<file path="src/rtl/nodf_module_intf_pkg.sv">
// Shared types and defaults for the ap_ctrl transaction monitor.
package nodf_module_intf_pkg;

  localparam int unsigned CNT_W_DEFAULT = 32;

  typedef enum logic [1:0] {
    ST_IDLE      = 2'd0,
    ST_RUN       = 2'd1,
    ST_WAIT_CONT = 2'd2,
    ST_FROZEN    = 2'd3
  } state_t;

endpackage

</file>
<file path="src/rtl/nodf_module_intf_if.sv">
// Handshake inputs and statistics outputs of the ap_ctrl monitor.
interface nodf_module_intf_if
  import nodf_module_intf_pkg::*;
#(
  parameter int unsigned CNT_W = CNT_W_DEFAULT
);

  logic             ap_start;
  logic             ap_ready;
  logic             ap_done;
  logic             ap_continue;
  logic             finish;

  state_t           state;
  logic [CNT_W-1:0] start_cnt;
  logic [CNT_W-1:0] done_cnt;
  logic [CNT_W-1:0] last_lat;
  logic [CNT_W-1:0] min_lat;
  logic [CNT_W-1:0] max_lat;
  logic [CNT_W-1:0] last_ii;
  logic             err_done_idle;

  // Environment side: drives the handshake, observes the statistics.
  modport master (
    output ap_start, ap_ready, ap_done, ap_continue, finish,
    input  state, start_cnt, done_cnt, last_lat, min_lat, max_lat,
           last_ii, err_done_idle
  );

  // Monitor side: ap_ready is carried for the record but takes no part in
  // transaction tracking.
  modport slave (
    input  ap_start, ap_done, ap_continue, finish,
    output state, start_cnt, done_cnt, last_lat, min_lat, max_lat,
           last_ii, err_done_idle
  );

endinterface

</file>
<file path="src/rtl/nodf_module_intf_sat_counter.sv">
// Saturating counter with synchronous load (priority) and increment.
module sat_counter #(
  parameter int unsigned W = 32
) (
  input  logic         clock,
  input  logic         reset,
  input  logic         load,
  input  logic [W-1:0] load_val,
  input  logic         inc,
  output logic [W-1:0] q
);

  // Load wins over increment; increment sticks at all ones.
  always_ff @(posedge clock or negedge reset) begin
    if (!reset) begin
      q <= '0;
    end else if (load) begin
      q <= load_val;
    end else if (inc && (q != '1)) begin
      q <= q + W'(1);
    end
  end

endmodule

</file>
<file path="src/rtl/nodf_module_intf.sv">
// ap_ctrl_chain transaction monitor: counts starts/dones, measures latency
// and start-to-start interval, flags done-while-idle, freezes on finish.
module nodf_module_intf
  import nodf_module_intf_pkg::*;
#(
  parameter int unsigned CNT_W = CNT_W_DEFAULT
) (
  input  logic                clock,
  input  logic                reset,
  nodf_module_intf_if.slave   bus
);

  function automatic logic [CNT_W-1:0] sat_inc(input logic [CNT_W-1:0] v);
    return (v == '1) ? v : v + CNT_W'(1);
  endfunction

  state_t           state_q, state_d;
  logic [CNT_W-1:0] start_cnt_q, done_cnt_q, last_lat_q, min_lat_q;
  logic [CNT_W-1:0] max_lat_q, last_ii_q;
  logic             err_q;
  logic             ii_run_q;

  logic [CNT_W-1:0] lat_q, ii_q, lat_rec;
  logic             accept, done_ev, cont_ev, err_ev, frozen;
  logic             lat_inc, ii_inc;

  // Event decode and next state; finish overrides every other event.
  always_comb begin
    frozen  = (state_q == ST_FROZEN) || bus.finish;
    accept  = (state_q == ST_IDLE) && bus.ap_start && !bus.finish;
    done_ev = !bus.finish && bus.ap_done && ((state_q == ST_RUN) || accept);
    cont_ev = !bus.finish && (state_q == ST_WAIT_CONT) && bus.ap_continue;
    err_ev  = !bus.finish && (state_q == ST_IDLE) && bus.ap_done && !bus.ap_start;
    // The done cycle itself is counted, hence the +1 over the running count.
    lat_rec = accept ? CNT_W'(1) : sat_inc(lat_q);
    lat_inc = (state_q == ST_RUN) && !bus.finish;
    ii_inc  = ii_run_q && !frozen;

    state_d = state_q;
    if (bus.finish) begin
      state_d = ST_FROZEN;
    end else begin
      unique case (state_q)
        ST_IDLE: begin
          if (accept) begin
            if (done_ev) state_d = bus.ap_continue ? ST_IDLE : ST_WAIT_CONT;
            else         state_d = ST_RUN;
          end
        end
        ST_RUN: begin
          if (bus.ap_done) state_d = bus.ap_continue ? ST_IDLE : ST_WAIT_CONT;
        end
        ST_WAIT_CONT: begin
          if (bus.ap_continue) state_d = ST_IDLE;
        end
        ST_FROZEN: state_d = ST_FROZEN;
        default:   state_d = ST_IDLE;
      endcase
    end
  end

  sat_counter #(.W(CNT_W)) u_lat (
    .clock    (clock),
    .reset    (reset),
    .load     (accept),
    .load_val (CNT_W'(1)),
    .inc      (lat_inc),
    .q        (lat_q)
  );

  sat_counter #(.W(CNT_W)) u_ii (
    .clock    (clock),
    .reset    (reset),
    .load     (accept),
    .load_val ('0),
    .inc      (ii_inc),
    .q        (ii_q)
  );

  // State register and registered statistics.
  always_ff @(posedge clock or negedge reset) begin
    if (!reset) begin
      state_q     <= ST_IDLE;
      start_cnt_q <= '0;
      done_cnt_q  <= '0;
      last_lat_q  <= '0;
      min_lat_q   <= '1;
      max_lat_q   <= '0;
      last_ii_q   <= '0;
      err_q       <= 1'b0;
      ii_run_q    <= 1'b0;
    end else begin
      state_q <= state_d;
      if (accept) begin
        start_cnt_q <= sat_inc(start_cnt_q);
        ii_run_q    <= 1'b1;
        if (ii_run_q) last_ii_q <= sat_inc(ii_q);
      end
      if (done_ev) begin
        last_lat_q <= lat_rec;
        if (lat_rec < min_lat_q) min_lat_q <= lat_rec;
        if (lat_rec > max_lat_q) max_lat_q <= lat_rec;
      end
      if ((done_ev && bus.ap_continue) || cont_ev) begin
        done_cnt_q <= sat_inc(done_cnt_q);
      end
      if (err_ev) err_q <= 1'b1;
    end
  end

  assign bus.state         = state_q;
  assign bus.start_cnt     = start_cnt_q;
  assign bus.done_cnt      = done_cnt_q;
  assign bus.last_lat      = last_lat_q;
  assign bus.min_lat       = min_lat_q;
  assign bus.max_lat       = max_lat_q;
  assign bus.last_ii       = last_ii_q;
  assign bus.err_done_idle = err_q;

endmodule

</file>
<file path="src/flat_wrapper.sv">
// flat-port wrapper written by rule: the top's interface ports become plain ports
module nodf_module_intf_flat import nodf_module_intf_pkg::*;
#(
  parameter int unsigned CNT_W = CNT_W_DEFAULT
)
  (clock, reset, bus_ap_start, bus_ap_done, bus_ap_continue, bus_finish, bus_state, bus_start_cnt, bus_done_cnt, bus_last_lat, bus_min_lat, bus_max_lat, bus_last_ii, bus_err_done_idle);
  nodf_module_intf_if #(.CNT_W(CNT_W)) bus_i ();
  input  logic clock;
  input  logic reset;
  input wire logic [$bits(bus_i.ap_start)-1:0] bus_ap_start;
  input wire logic [$bits(bus_i.ap_done)-1:0] bus_ap_done;
  input wire logic [$bits(bus_i.ap_continue)-1:0] bus_ap_continue;
  input wire logic [$bits(bus_i.finish)-1:0] bus_finish;
  output wire logic [$bits(bus_i.state)-1:0] bus_state;
  output wire logic [$bits(bus_i.start_cnt)-1:0] bus_start_cnt;
  output wire logic [$bits(bus_i.done_cnt)-1:0] bus_done_cnt;
  output wire logic [$bits(bus_i.last_lat)-1:0] bus_last_lat;
  output wire logic [$bits(bus_i.min_lat)-1:0] bus_min_lat;
  output wire logic [$bits(bus_i.max_lat)-1:0] bus_max_lat;
  output wire logic [$bits(bus_i.last_ii)-1:0] bus_last_ii;
  output wire logic [$bits(bus_i.err_done_idle)-1:0] bus_err_done_idle;
  assign bus_i.ap_start = bus_ap_start;
  assign bus_i.ap_done = bus_ap_done;
  assign bus_i.ap_continue = bus_ap_continue;
  assign bus_i.finish = bus_finish;
  assign bus_state = bus_i.state;
  assign bus_start_cnt = bus_i.start_cnt;
  assign bus_done_cnt = bus_i.done_cnt;
  assign bus_last_lat = bus_i.last_lat;
  assign bus_min_lat = bus_i.min_lat;
  assign bus_max_lat = bus_i.max_lat;
  assign bus_last_ii = bus_i.last_ii;
  assign bus_err_done_idle = bus_i.err_done_idle;
  nodf_module_intf #(.CNT_W(CNT_W)) u_core (.clock(clock), .reset(reset), .bus(bus_i));
endmodule
</file>
<file path="config.mk">
export PLATFORM = ihp-sg13g2
export DESIGN_NAME = nodf_module_intf_flat
export DESIGN_NICKNAME = d
export VERILOG_FILES = /design/src/rtl/nodf_module_intf_pkg.sv /design/src/rtl/nodf_module_intf_if.sv /design/src/rtl/nodf_module_intf_sat_counter.sv /design/src/rtl/nodf_module_intf.sv /design/src/flat_wrapper.sv
export SDC_FILE = /design/constraint.sdc
export NUM_CORES = 1
export LEC_CHECK = 0
export ABC_CLOCK_PERIOD_IN_PS = 5100
export BUFFER_PORTS_ARGS = -buffer_cell sg13g2_buf_1
export CAP_MARGIN = 20
export CORE_UTILIZATION = 56
export DETAILED_ROUTE_END_ITERATION = 10
export GPL_TIMING_DRIVEN = 0
export PLACE_DENSITY = 0.83
export RECOVER_POWER = 50
export REMOVE_ABC_BUFFERS = 1
export SETUP_SLACK_MARGIN = 0.2
export SYNTH_ARGS = -nofsm -noshare
export SYNTH_HDL_FRONTEND = slang
export SYNTH_SLANG_ARGS = --single-unit
export TNS_END_PERCENT = 100
</file>
<file path="constraint.sdc">
create_clock -name clock -period 5.1 [get_ports clock]
set_clock_uncertainty 0.05 [all_clocks]
set_input_delay 1.02 -clock clock [delete_from_list [all_inputs] [get_ports clock]]
set_output_delay 1.02 -clock clock [all_outputs]
set_load 0.01 [all_outputs]
</file>
After elaboration in Yosys (flattened, before gate mapping) --
Cells that the tools add are included.
Word-level totals: register bits 260, output and inout bits 195
Cells by class: add/subtract/negate cells 4, $lt $le $gt $ge 2, eq/ne operators 12, mux-type cells 14, bitwise gates (word level) 2, reductions and logical operators 29
Operators with widths (number):
- $mux 32 | 7
- $add 32x1->32 const B | 4
- $eq 32x32->1 const B | 4
- $ne 32x32->1 const B | 2
- $gt 32x32->1 | 1
- $lt 32x32->1 | 1
- $logic_and 1x1->1 | 14
- $mux 2 | 6
- $reduce_and 2->1 | 5
- $pmux 2 s4 | 1
- $ne 3x3->1 const B | 2
- $eq 2x2->1 const B | 2
- $reduce_bool 2->1 | 2
- $logic_not 1->1 | 3
- $logic_or 1x1->1 | 3
- $ne 3x2->1 const B | 1
- $reduce_and 3->1 | 1
- $eq 2x1->1 const B | 1
- $logic_not 2->1 | 1
- $not 1->1 | 2

Logic depth before layout (Yosys ltp) --
Gate-level depths: netlist of run 1.
depth in word-level cells 9, depth in mapped cells 18, mapped depth without buffers 11

Modules after synthesis --
A second synthesis of run 1 with hierarchy kept.
Unflattened totals: cell total of the unflattened synthesis 1974, area total of the unflattened synthesis 30293.0 um2
Modules (own cells, without submodules):
- nodf_module_intf | times used 1, cells an instance 1458, area each 22770.9 um2, sequential area each 9601.8 um2
- sat_counter | times used 2, cells an instance 258, area each 3761.0 um2, sequential area each 1567.6 um2

Least setup slack after synthesis of run 1 --
No wires, ideal clock.
path type input to register, from input bus_finish, to register u_core.max_lat_q[16] (netlist: u_core.bus.max_lat[16]), setup time 0.122 ns, arrival time 2.821 ns, setup slack 2.107 ns, cell stages on the path 16, buffers on the path 7, cell sequence buf_2 -> or2_1 -> buf_2 -> nor2_1 -> buf_2 -> buf_2 -> buf_1 -> o21ai_1 -> a21o_1 -> a221oi_1 -> nor3_1 -> or4_1 -> o21ai_1 -> buf_8 -> buf_16 -> mux2_1
Between the ends: word-level cells in the longest chain between the ends 5
RTL lines:
- start, declared | RTL line flat_wrapper.sv:13 | input wire logic [$bits(bus_i.finish)-1:0] bus_finish;
- $logic_not 1->1 (*) | RTL line nodf_module_intf.sv:30, nodf_module_intf.sv:31
- $logic_and 1x1->1 | RTL line nodf_module_intf.sv:30 | accept = (state_q == ST_IDLE) && bus.ap_start && !bus.finish;
- $mux 32 / $logic_or 1x1->1 (equally long branches) | RTL line nodf_module_intf.sv:35, nodf_module_intf.sv:31
- $gt 32x32->1 / $logic_and 1x1->1 (equally long branches) | RTL line nodf_module_intf.sv:102, nodf_module_intf.sv:31
- $reduce_and 2->1 (no line)
- end signal, assigned | RTL line nodf_module_intf.sv:102 | if (lat_rec > max_lat_q) max_lat_q <= lat_rec;
- end, declared | RTL line nodf_module_intf.sv:19 | logic [CNT_W-1:0] max_lat_q, last_ii_q;
Every way passes the cells marked *; elsewhere a longest branch is shown, timed or not. A chain may end at the register's enable or synchronous reset.

Worst setup path after layout of run 1 --
from input bus_ap_start, to register u_core.min_lat_q[5] (netlist: u_core.bus.min_lat[5])
Between the ends: word-level cells in the longest chain between the ends 5
RTL lines:
- start, declared | RTL line flat_wrapper.sv:10 | input wire logic [$bits(bus_i.ap_start)-1:0] bus_ap_start;
- $logic_and 1x1->1 (*) (2 in a row) | RTL line nodf_module_intf.sv:30
- $mux 32 / $logic_or 1x1->1 (equally long branches) | RTL line nodf_module_intf.sv:35, nodf_module_intf.sv:31
- $lt 32x32->1 / $logic_and 1x1->1 (equally long branches) | RTL line nodf_module_intf.sv:101, nodf_module_intf.sv:31
- $reduce_and 2->1 (no line)
- end signal, assigned | RTL line nodf_module_intf.sv:101 | if (lat_rec < min_lat_q) min_lat_q <= lat_rec;
- end, declared | RTL line nodf_module_intf.sv:18 | logic [CNT_W-1:0] start_cnt_q, done_cnt_q, last_lat_q, min_lat_q;
Marked as above.

==> results of run 1 <==
-- critical path, stage by stage --
cell      delay, ns
buf_1          0.09
nor2b_2        0.19
buf_2          0.19
nand2_1        0.16
buf_2          0.20
buf_1          0.19
buf_1          0.19
buf_1          0.18
and4_1         0.16
nor3_2         0.23
a21o_1         0.13
and3_1         0.14
nand4_1        0.34
a221oi_1       0.38
o21ai_1        0.11
buf_2          0.11
nand2_1        0.04
buf_1          0.16
buf_4          0.19
buf_2          0.19
mux2_1         0.20
-- cell type report --
| cell class | count | area, um^2 | share of cell area, % |
|---|---|---|---|
| sequential | 260 | 12700 | 41.9 |
| multi-input combinational | 1145 | 12500 | 41.1 |
| timing repair buffer | 355 | 2590 | 8.53 |
| clock buffer | 49 | 2030 | 6.67 |
| inverter | 99 | 539 | 1.77 |
| clock inverter | 1 | 10.9 | 0.0358 |
-- per-stage QoR --
stage | instances | power, mW
2_1_floorplan | 1504 | 3.03
3_3_place_gp | 1704 | 3.18
3_5_place_dp | 1856 | 3.16
4_1_cts | 1906 | 5.05
5_1_grt | 1909 | 5.16
6_report | 1909 | 5.04
-- routing by layer --
metal | global-route usage (%) | wire (um)
Metal2 | 28.5 | 30000
Metal3 | 17.6 | 26000
Metal4 | 1.11 | 3990
Metal5 | 0 | 1
-- what timing repair did --
item                       CTS  global route
setup endpoints to repair   27            46
setup buffers                0             3
pin swaps                    0             2
hold buffers                 0             0
gates resized for setup      5             4
-- final timing paths --
check                                                 endpoint  slack, ns  cells after the start                          startpoint
setup / recovery             u_core.bus.min_lat[5]$_DFFE_PN1P_       0.43                     21                        bus_ap_start
hold / removal              u_core.bus.last_lat[8]$_DFFE_PN0P_       0.23                      2  u_core.bus.last_lat[8]$_DFFE_PN0P_
setup reg to reg             u_core.bus.min_lat[5]$_DFFE_PN1P_       0.76                     14      u_core.u_lat.q[19]$_DFFE_PN0P_
hold reg to reg             u_core.bus.last_lat[8]$_DFFE_PN0P_       0.23                      2  u_core.bus.last_lat[8]$_DFFE_PN0P_
max in group asynchronous  u_core.bus.last_lat[27]$_DFFE_PN0P_       2.86                      6                               reset
min in group asynchronous    u_core.bus.min_lat[9]$_DFFE_PN1P_       1.14                      2                               reset
-- flip-flops by register name (all words and copies together) (netlist names) --
name	cells
u_core.u_lat.q	32
u_core.bus.last_ii	32
u_core.bus.done_cnt	32
u_core.ii_run_q	1
u_core.bus.err_done_idle	1
u_core.u_ii.q	32
u_core.bus.max_lat	32
u_core.bus.start_cnt	32
u_core.bus.state	2
u_core.bus.last_lat	32
u_core.bus.min_lat	32
-- logic make-up (layout without fill, tap and decap cells) --
| family | Yosys count | after routing | synth area share [%] |
|---|---|---|---|
| AND/OR/NAND/NOR | 611 | 611 | 19.9 |
| buffers and inverters | 319 | 504 | 10.4 |
| AO/OA/AOI/OAI | 282 | 282 | 10.5 |
| flip-flops | 260 | 260 | 45.3 |
| XOR/XNOR | 175 | 175 | 9.03 |
| multiplexers | 77 | 77 | 4.97 |
-- power breakdown --
group,internal [mW],total [mW],switching [mW]
logic,0.102,0.263,0.161
clock network,1.27,1.91,0.639
registers,2.83,2.87,0.0449
-- Yosys cell counts, types with 45 or more instances --
| library cell | n | share of area, % |
|---|---|---|
| dfrbpq_1 | 260 | 45 |
| xor2_1 | 53 | 2.7 |
| nor2_1 | 139 | 3.6 |
| nand3_1 | 49 | 1.6 |
| a21oi_1 | 89 | 2.9 |
| xnor2_1 | 122 | 6.3 |
| buf_2 | 63 | 2.0 |
| inv_1 | 99 | 1.9 |
| mux2_1 | 77 | 5.0 |
| nand4_1 | 53 | 2.1 |
| nor3_1 | 45 | 1.5 |
| a21o_1 | 48 | 2.2 |
| buf_1 | 103 | 2.7 |
| nand2_1 | 141 | 3.6 |
| o21ai_1 | 94 | 3.0 |
==> results.py, run 1 <==
metrics = {
    "detailed_routing": {
        "vias": 13100,
        "routed_via_density": 6.87,
        "remaining_drc_errors": 0,
        "routed_wl_um": 60000,
        "firstDrtPassIters": 5,
        "ant_nets": 0,
        "drt-initial-drc-count": 948,
        "wl_per_cell_um": 31.4,
    },
    "final_layout": {
        "antenna_cells": 0,
        "fill_cells": 2466,
        "layout_common_cells": "buf_1, dfrbpq_1, nand2_1",
        "syn_to_final_growth_pct": 8.07,
        "stdcell_area_um2": 30400,
        "fin_util_pct": 62.0,
        "drive_gt1_share_pct": 4.24,
        "nNetsFinal": 1909,
        "layout_commonest_cell": "buf_1",
    },
    "clock_tree": {
        "h-tree-depth": 3,
        "cts-root-buf": "buf_8",
        "path_clk_slew_ns": 0.03,
        "clockBufferDepth": 3,
        "cts_tree": "built",
        "clk_latency_ns": 0.31,
        "cts_buffers": 42,
        "clock-sinks": 260,
    },
    "floorplan": {
        "pin_count": 201,
        "die_height_um": 259,
        "core_area_um2": 49000,
        "dieArea_um2": 67100,
        "start_util_pct": 57.3,
        "rows": 58,
        "tapCellCount": 0,
        "die_x_um": 259,
    },
    "timing": {
        "drv_slew": 0,
        "final_hold_viol_count": 0,
        "setup_viol": 0,
        "slew_headroom_pct": 69.5,
        "min_period_over_period_pct": 91.6,
        "setup_tns_ns": 0,
        "worst_pin_slew_ns": 0.764,
        "fmax_ghz": 0.214,
        "whs_ns": 0.228,
        "finalCriticalPeriod_ns": 4.67,
        "fin_ws_ns": 0.429,
        "drv_fanout": 0,
        "rsz0062_at_grt": "no",
    },
    "grt": {
        "track_usage_pct": 11.5,
        "grt_max_degree": 9,
        "first_global_vias": 13000,
        "grt_pass1_wl_um": 91800,
        "antenna_found_initial": 0,
        "overflow": 0,
    },
    "outcome": {
        "status": "complete, no violations",
    },
    "worst_hold_path": {
        "hold_class": "flop to flop",
    },
    "synthesis": {
        "synthFlopType": "dfrbpq_1",
        "yosysWarnings": 1,
        "avgSynthCellArea_um2": 16.3,
        "netlist_instances": 1724,
        "synth_cell_type_count": 36,
        "ys_ff_latch": 260,
        "seq_area_frac_synth_pct": 45.3,
        "synth.cell_area_um2": 28100,
    },
    "pwr": {
        "irDropWorstVdd_mv": 2.23,
        "power-per-cell-area_nw_per_um2": 166,
        "cellLeakagePower_nw": 1350,
    },
    "placed_design": {
        "dpl.hpwl_um": 46100,
        "pre_cts_ws_ns": -0.584,
        "io_buffers": 200,
        "gp_congestion": 0.535,
        "dpl_cell_area_um2": 28300,
    },
    "worst_setup_path": {
        "worstSetupPathType": "input port to flop",
        "setup.worst_path.start_class": "input port",
        "path_max_fanout": 8,
        "cp-end-kind": "flop",
        "crit_required_ns": 5.23,
        "crit_arrival_ns": 4.80,
    },
    "job": {
        "drv_cap": 0,
    },
}
Note: power is estimated with default switching activity, not from simulation.
==> run 2, diff against run 1 <==
--- a/config.mk
+++ b/config.mk
@@ -5,13 +5,14 @@
 export SDC_FILE = /design/constraint.sdc
 export NUM_CORES = 1
 export LEC_CHECK = 0
+export ABC_AREA = 1
 export ABC_CLOCK_PERIOD_IN_PS = 5100
 export BUFFER_PORTS_ARGS = -buffer_cell sg13g2_buf_1
 export CAP_MARGIN = 20
 export CORE_UTILIZATION = 56
 export DETAILED_ROUTE_END_ITERATION = 10
 export GPL_TIMING_DRIVEN = 0
-export PLACE_DENSITY = 0.83
+export PLACE_DENSITY = 0.84
 export RECOVER_POWER = 50
 export REMOVE_ABC_BUFFERS = 1
 export SETUP_SLACK_MARGIN = 0.2
==> run 2 against run 1 <==
Synthesized area shrank 14%. Synthesized cell count shrank 6.1%. Routed wire length shrank 13%. Utilization grew 4.8 points. Clock-buffer cell count is the same. Cell area shrank 6.9%. Fmax grew 1.2%. Global-route usage grew 0.16 points. Sequential share of layout area grew 3.1 points. Total power grew 39%. Cell count grew 2.9%. Highest routed layer unchanged.
==> results.py, run 2 <==
metrics = {
    "final_layout": {
        "layout_commonest_cell": "buf_1",
        "stdcell_count": 1964,
        "layout_common_cells": "buf_1, nand2_1, dfrbpq_1",
        "syn_to_final_growth_pct": 16.7,
        "drive_gt1_share_pct": 6.26,
        "stdcell_area_um2": 28300,
        "fin_util_pct": 66.8,
        "nNetsFinal": 1964,
        "antenna_cells": 0,
    },
    "timing": {
        "setup_viol": 0,
        "finalCriticalPeriod_ns": 4.61,
        "rsz0062_at_grt": "no",
        "whs_ns": 0.229,
        "slew_headroom_pct": 86.3,
        "drv_fanout": 0,
        "fmax_ghz": 0.217,
        "final_hold_viol_count": 0,
        "worst_pin_slew_ns": 0.343,
        "drv_slew": 0,
        "min_period_over_period_pct": 90.5,
    },
    "worst_setup_path": {
        "r2r_slack_ns": 0.49,
        "slowest_delay_ns": 0.21,
        "r2r-end": "u_core.bus.max_lat[25]$_DFFE_PN0P_",
        "cp-end-kind": "flop",
        "setup.worst_path.start_class": "flop",
        "crit_required_ns": 5.24,
        "r2r_cells": 37,
        "path_common_cell": "buf_2",
        "slowest_stage": "dfrbpq_1",
        "crit_arrival_ns": 4.75,
        "path_max_fanout": 8,
        "worstReg2RegStart": "u_core.u_lat.q[1]$_DFFE_PN0P_",
        "worstSetupPathType": "flop to flop",
    },
    "placed_design": {
        "io_buffers": 200,
        "gp_congestion": 0.553,
        "dpl.hpwl_um": 40700,
        "dpl_cell_area_um2": 26000,
        "place_inst": 1898,
    },
    "synthesis": {
        "synth_comb_area_leader": "simple AND/OR/NAND/NOR gates",
        "synth_top_area_cell": "dfrbpq_1",
        "synthMuxAreaShare_pct": 0.150,
        "synth_xor_area_share_pct": 4.73,
        "yosysWarnings": 1,
        "synth_commonest_cells": "nand2_1, dfrbpq_1, inv_1",
        "avgSynthCellArea_um2": 15.0,
        "seq_area_frac_synth_pct": 52.6,
        "synth_compound_gate_area_share_pct": 8.77,
        "synthFlopType": "dfrbpq_1",
        "synth_top_area_share_pct": 52.6,
        "synth_area_leaders": "dfrbpq_1, nand2_1, inv_1, nor2_1, nand3_1",
        "synth.most_common_cell": "nand2_1",
        "yosys.area_share.simple_pct": 25.1,
        "netlist_instances": 1618,
        "synth_cell_type_count": 32,
        "synth.cell_area_um2": 24200,
        "ys_ff_latch": 260,
    },
    "clock_tree": {
        "path_clk_slew_ns": 0.03,
        "clockBufferDepth": 3,
        "cts_buffers": 42,
        "clock-sinks": 260,
        "cts_tree": "built",
        "h-tree-depth": 3,
        "cts-root-buf": "buf_8",
        "clk_latency_ns": 0.31,
    },
    "floorplan": {
        "pin_count": 201,
        "rows": 54,
        "die_height_um": 243,
        "tapCellCount": 0,
        "die_x_um": 243,
        "core_area_um2": 42300,
        "dieArea_um2": 59100,
        "start_util_pct": 57.3,
    },
    "worst_hold_path": {
        "holdPathStages": 1,
        "hold_end": "u_core.bus.err_done_idle$_DFFE_PN0P_",
        "hold_class": "flop to flop",
        "worstHoldStart": "u_core.bus.err_done_idle$_DFFE_PN0P_",
    },
    "detailed_routing": {
        "drt-initial-drc-count": 761,
        "wl_per_cell_um": 26.6,
        "ant_nets": 0,
        "firstDrtPassIters": 5,
        "vias": 12000,
        "routed_wl_um": 52200,
        "routed_via_density": 6.10,
        "remaining_drc_errors": 0,
    },
    "pwr": {
        "cellLeakagePower_nw": 1040,
        "power_switching_mw": 1.81,
        "internal_power_mw": 5.21,
        "seq_power_share_pct": 51.7,
        "swShare_pct": 25.8,
        "p_clk_share_pct": 27.0,
        "combinationalPowerShare_pct": 21.2,
        "total_power_mw": 7.02,
        "irDropWorstVdd_mv": 7.57,
        "power-per-cell-area_nw_per_um2": 248,
    },
    "job": {
        "drv_cap": 0,
    },
    "grt": {
        "grt_pass1_wl_um": 81900,
        "grt_max_degree": 9,
        "track_usage_pct": 11.7,
        "overflow": 0,
        "antenna_found_initial": 0,
        "first_global_vias": 12100,
    },
    "outcome": {
        "status": "complete, no violations",
    },
}
[run 2: worst max path at each step]
| stage | startpoint | end | slack [ns] | depth (start not counted) |
|---|---|---|---|---|
| floorplan | bus_finish | u_core.bus.min_lat[0]$_DFFE_PN1P_ | -0.82 | 14 |
| global placement | bus_finish | u_core.bus.min_lat[28]$_DFFE_PN1P_ | -4.83 | 15 |
| detailed placement | bus_finish | u_core.bus.max_lat[25]$_DFFE_PN0P_ | -0.31 | 30 |
| CTS | u_core.u_lat.q[1]$_DFFE_PN0P_ | u_core.bus.max_lat[25]$_DFFE_PN0P_ | 0.23 | 37 |
| global route | u_core.u_lat.q[1]$_DFFE_PN0P_ | u_core.bus.min_lat[21]$_DFFE_PN1P_ | 0.14 | 39 |
| finish | u_core.u_lat.q[1]$_DFFE_PN0P_ | u_core.bus.max_lat[25]$_DFFE_PN0P_ | 0.49 | 37 |
[run 2: worst max-delay path, delay by kind of cell, from the launching register on]
| kind | cells | cell delay (ns) |
|---|---|---|
| buffers and inverters | 13 | 1.63 |
| DFF | 1 | 0.21 |
| and+or+nand+nor | 24 | 2.61 |
[run 2: stage by stage]
step	TNS (ns)	worst slack, ns
2_1_floorplan	-43.06	-0.821
3_3_place_gp	-1033.57	-4.83
3_5_place_dp	-4.58	-0.312
4_1_cts	0	0.225
5_1_grt	0	0.141
6_report	0	0.486
[run 2: logic make-up (layout without fill, tap and decap cells)]
kind of cell,after synthesis,after routing
and+or+nand+nor,735,735
AOI/OAI and AO/OA,218,218
xor gates and xnor gates,79,79
DFF,260,260
muxes,2,2
buffers and inverters,324,670
[run 2: power by group through the flow]
stage,Combinational (mW),Sequential [mW],Clock (mW)
after floorplan,0.806,3.66,0
after global placement,1.34,3.69,0
after detailed placement,1.46,3.65,0
after CTS,1.48,3.63,1.90
after global routing,1.67,3.67,1.98
final,1.49,3.63,1.90
[run 2: timing repair]
action / in CTS / in global routing
setup buffers: 6 / 10
endpoints found under the setup margin: 48 / 59
hold buffers: 0 / 0
resized for setup: 6 / 18
pin swaps: 4 / 6
[run 2: area by class of cell]
cell class	count	area (um^2)
clock inverters	1	10.9
inverters	262	1450
flip-flops and latches	260	12700
multi-input cells	1034	9400
repair buffers	358	2650
clock buffers	49	2030
fillers	2078	14000
[run 2: layer usage]
metal   track usage, %  routed length, um  vias up
Metal5               0                 36        -
Metal4           0.185               2120        4
Metal3            18.5              23500      411
Metal2            29.0              26600     5535
Metal1               -                  -     6035
==> run 3, diff against run 2 <==
--- a/config.mk
+++ b/config.mk
@@ -10,6 +10,7 @@
 export BUFFER_PORTS_ARGS = -buffer_cell sg13g2_buf_1
 export CAP_MARGIN = 20
 export CORE_UTILIZATION = 56
+export CTS_BUF_LIST = sg13g2_buf_4 sg13g2_buf_8
 export DETAILED_ROUTE_END_ITERATION = 10
 export GPL_TIMING_DRIVEN = 0
 export PLACE_DENSITY = 0.84
==> run 3 against run 2 <==
Critical endpoint is now u_core.bus.max_lat[24]$_DFFE_PN0P_. Via count is 1.2% lower. Sequential power barely moved. First-iteration DRC count grew 7.2%.
==> results.py, run 3 (synthesis results as in run 2) <==
metrics = {
    "clock_tree": {
        "hold_buffers": 0,
        "clockBufferDepth": 3,
        "path_clk_slew_ns": 0.04,
        "cts_buffers": 42,
        "clk_latency_ns": 0.28,
        "h-tree-depth": 3,
        "cts-root-buf": "buf_8",
        "cts_tree": "built",
        "clock-sinks": 260,
    },
    "detailed_routing": {
        "wl_metal3_um": 23200,
        "vias": 11800,
        "drt-initial-drc-count": 816,
        "routedLengthmetal2_um": 26300,
        "wl_metal4_um": 2020,
        "remaining_drc_errors": 0,
        "firstDrtPassIters": 5,
        "wl_per_cell_um": 26.3,
        "routed_wl_um": 51500,
        "routed_via_density": 6.04,
        "ant_nets": 0,
    },
    "worst_setup_path": {
        "path_max_fanout": 8,
        "crit_arrival_ns": 4.72,
        "path_common_cell": "buf_2",
        "critical-path-top-delay-family": "simple AND/OR/NAND/NOR gates",
        "setup.worst_path.start_class": "flop",
        "crit_required_ns": 5.22,
        "cp-end-kind": "flop",
        "r2r_slack_ns": 0.50,
        "slowest_delay_ns": 0.21,
        "worstSetupPathType": "flop to flop",
        "cp_num_buf_inv": 13,
        "slowest_stage": "dfrbpq_1",
    },
    "pwr": {
        "p_clk_share_pct": 19.7,
        "power-per-cell-area_nw_per_um2": 232,
        "seq_power_share_pct": 57.1,
        "combinationalPowerShare_pct": 23.2,
        "irDropWorstVdd_mv": 5.75,
        "cellLeakagePower_nw": 1070,
        "swShare_pct": 26.7,
        "power_switching_mw": 1.69,
        "internal_power_mw": 4.66,
    },
    "timing": {
        "finalCriticalPeriod_ns": 4.60,
        "rsz0062_at_grt": "no",
        "min_period_over_period_pct": 90.2,
        "worst_pin_slew_ns": 0.362,
        "drv_fanout": 0,
        "setup_tns_ns": 0,
        "whs_ns": 0.230,
        "fmax_ghz": 0.217,
        "setup_viol": 0,
        "drv_slew": 0,
        "final_hold_viol_count": 0,
        "slew_headroom_pct": 85.6,
    },
    "final_layout": {
        "layout_common_cells": "buf_1, nand2_1, dfrbpq_1",
        "fin_util_pct": 64.7,
        "nNetsFinal": 1960,
        "layout_commonest_cell": "buf_1",
        "drive_gt1_share_pct": 6.22,
        "antenna_cells": 0,
        "syn_to_final_growth_pct": 13.1,
    },
    "grt": {
        "grt_max_degree": 9,
        "antenna_found_initial": 0,
        "track_usage_pct": 11.5,
        "first_global_vias": 12100,
        "grt_pass1_wl_um": 80900,
        "overflow": 0,
    },
    "floorplan": {
        "core_area_um2": 42300,
        "pin_count": 201,
        "die_x_um": 243,
        "start_util_pct": 57.3,
        "die_height_um": 243,
        "tapCellCount": 0,
        "rows": 54,
        "dieArea_um2": 59100,
    },
    "outcome": {
        "status": "complete, no violations",
    },
    "placed_design": {
        "gp_congestion": 0.553,
        "io_buffers": 200,
        "dpl.hpwl_um": 40700,
    },
    "job": {
        "drv_cap": 0,
    },
    "worst_hold_path": {
        "hold_class": "flop to flop",
    },
}
==> run 3: cell types whose count changed in the layout (fill, tap and decap cells not counted), sizes merged <==
cell,delta
buf,-3
==> run 3: routing by layer <==
layer / vias to the layer above / share of wire, % / GRT usage (%)
Metal1: 6024 / - / -
Metal2: 5476 / 51 / 28.4
Metal3: 340 / 45 / 18.4
Metal4: 2 / 3.9 / 0.126
Metal5: - / 0.049 / 0
==> run 3: path summary, 6_finish.rpt <==
check	startpoint	end	cells after the start
max in group asynchronous	reset	u_core.bus.min_lat[28]$_DFFE_PN1P_	5
min	u_core.bus.err_done_idle$_DFFE_PN0P_	u_core.bus.err_done_idle$_DFFE_PN0P_	1
max	u_core.u_lat.q[1]$_DFFE_PN0P_	u_core.bus.max_lat[24]$_DFFE_PN0P_	38
min in group asynchronous	reset	u_core.bus.start_cnt[6]$_DFFE_PN0P_	3
max reg2reg	u_core.u_lat.q[1]$_DFFE_PN0P_	u_core.bus.max_lat[24]$_DFFE_PN0P_	38
min reg2reg	u_core.bus.err_done_idle$_DFFE_PN0P_	u_core.bus.err_done_idle$_DFFE_PN0P_	1
==> run 3: stage by stage <==
stage / setup WS (ns) / area (um^2) / instances / power (mW)
2_1_floorplan: -0.821 / 23600 / 1556 / 4.46
3_3_place_gp: -4.83 / 25000 / 1756 / 5.03
3_5_place_dp: -0.312 / 26000 / 1898 / 5.11
4_1_cts: 0.208 / 27300 / 1954 / 6.36
5_1_grt: 0.161 / 27400 / 1961 / 6.66
6_report: 0.499 / 27400 / 1961 / 6.35
==> run 3: repair_timing <==
action,4_1_cts,5_1_grt
setup endpoints to repair,49,72
resized for setup,4,19
setup buffers,5,7
pin swaps,4,5
==> run 3: layout make-up <==
cell class                      instances  area [um^2]
Clock buffer                           50         1180
Clock inverter                          1         5.44
Fill cell                            2170        14900
Inverter                              262         1450
Multi-Input combinational cell       1034         9390
Sequential cell                       260        12700
Timing Repair Buffer                  354         2630
==> run 3: worst reg2reg max path, delay by kind of cell, from the launching register on <==
| family | cells | stage delay, ns |
|---|---|---|
| AND/OR/NAND/NOR | 25 | 2.59 |
| buffers and inverters | 13 | 1.60 |
| flip-flops | 1 | 0.21 |
==> run 3: power by group through the flow <==
stage | registers, mW | clock network (mW) | logic (mW)
detailed placement | 3.65 | 0 | 1.46
finish | 3.63 | 1.25 | 1.47
global placement | 3.69 | 0 | 1.34
global route | 3.67 | 1.34 | 1.66
floorplan | 3.66 | 0 | 0.806
CTS | 3.63 | 1.26 | 1.48
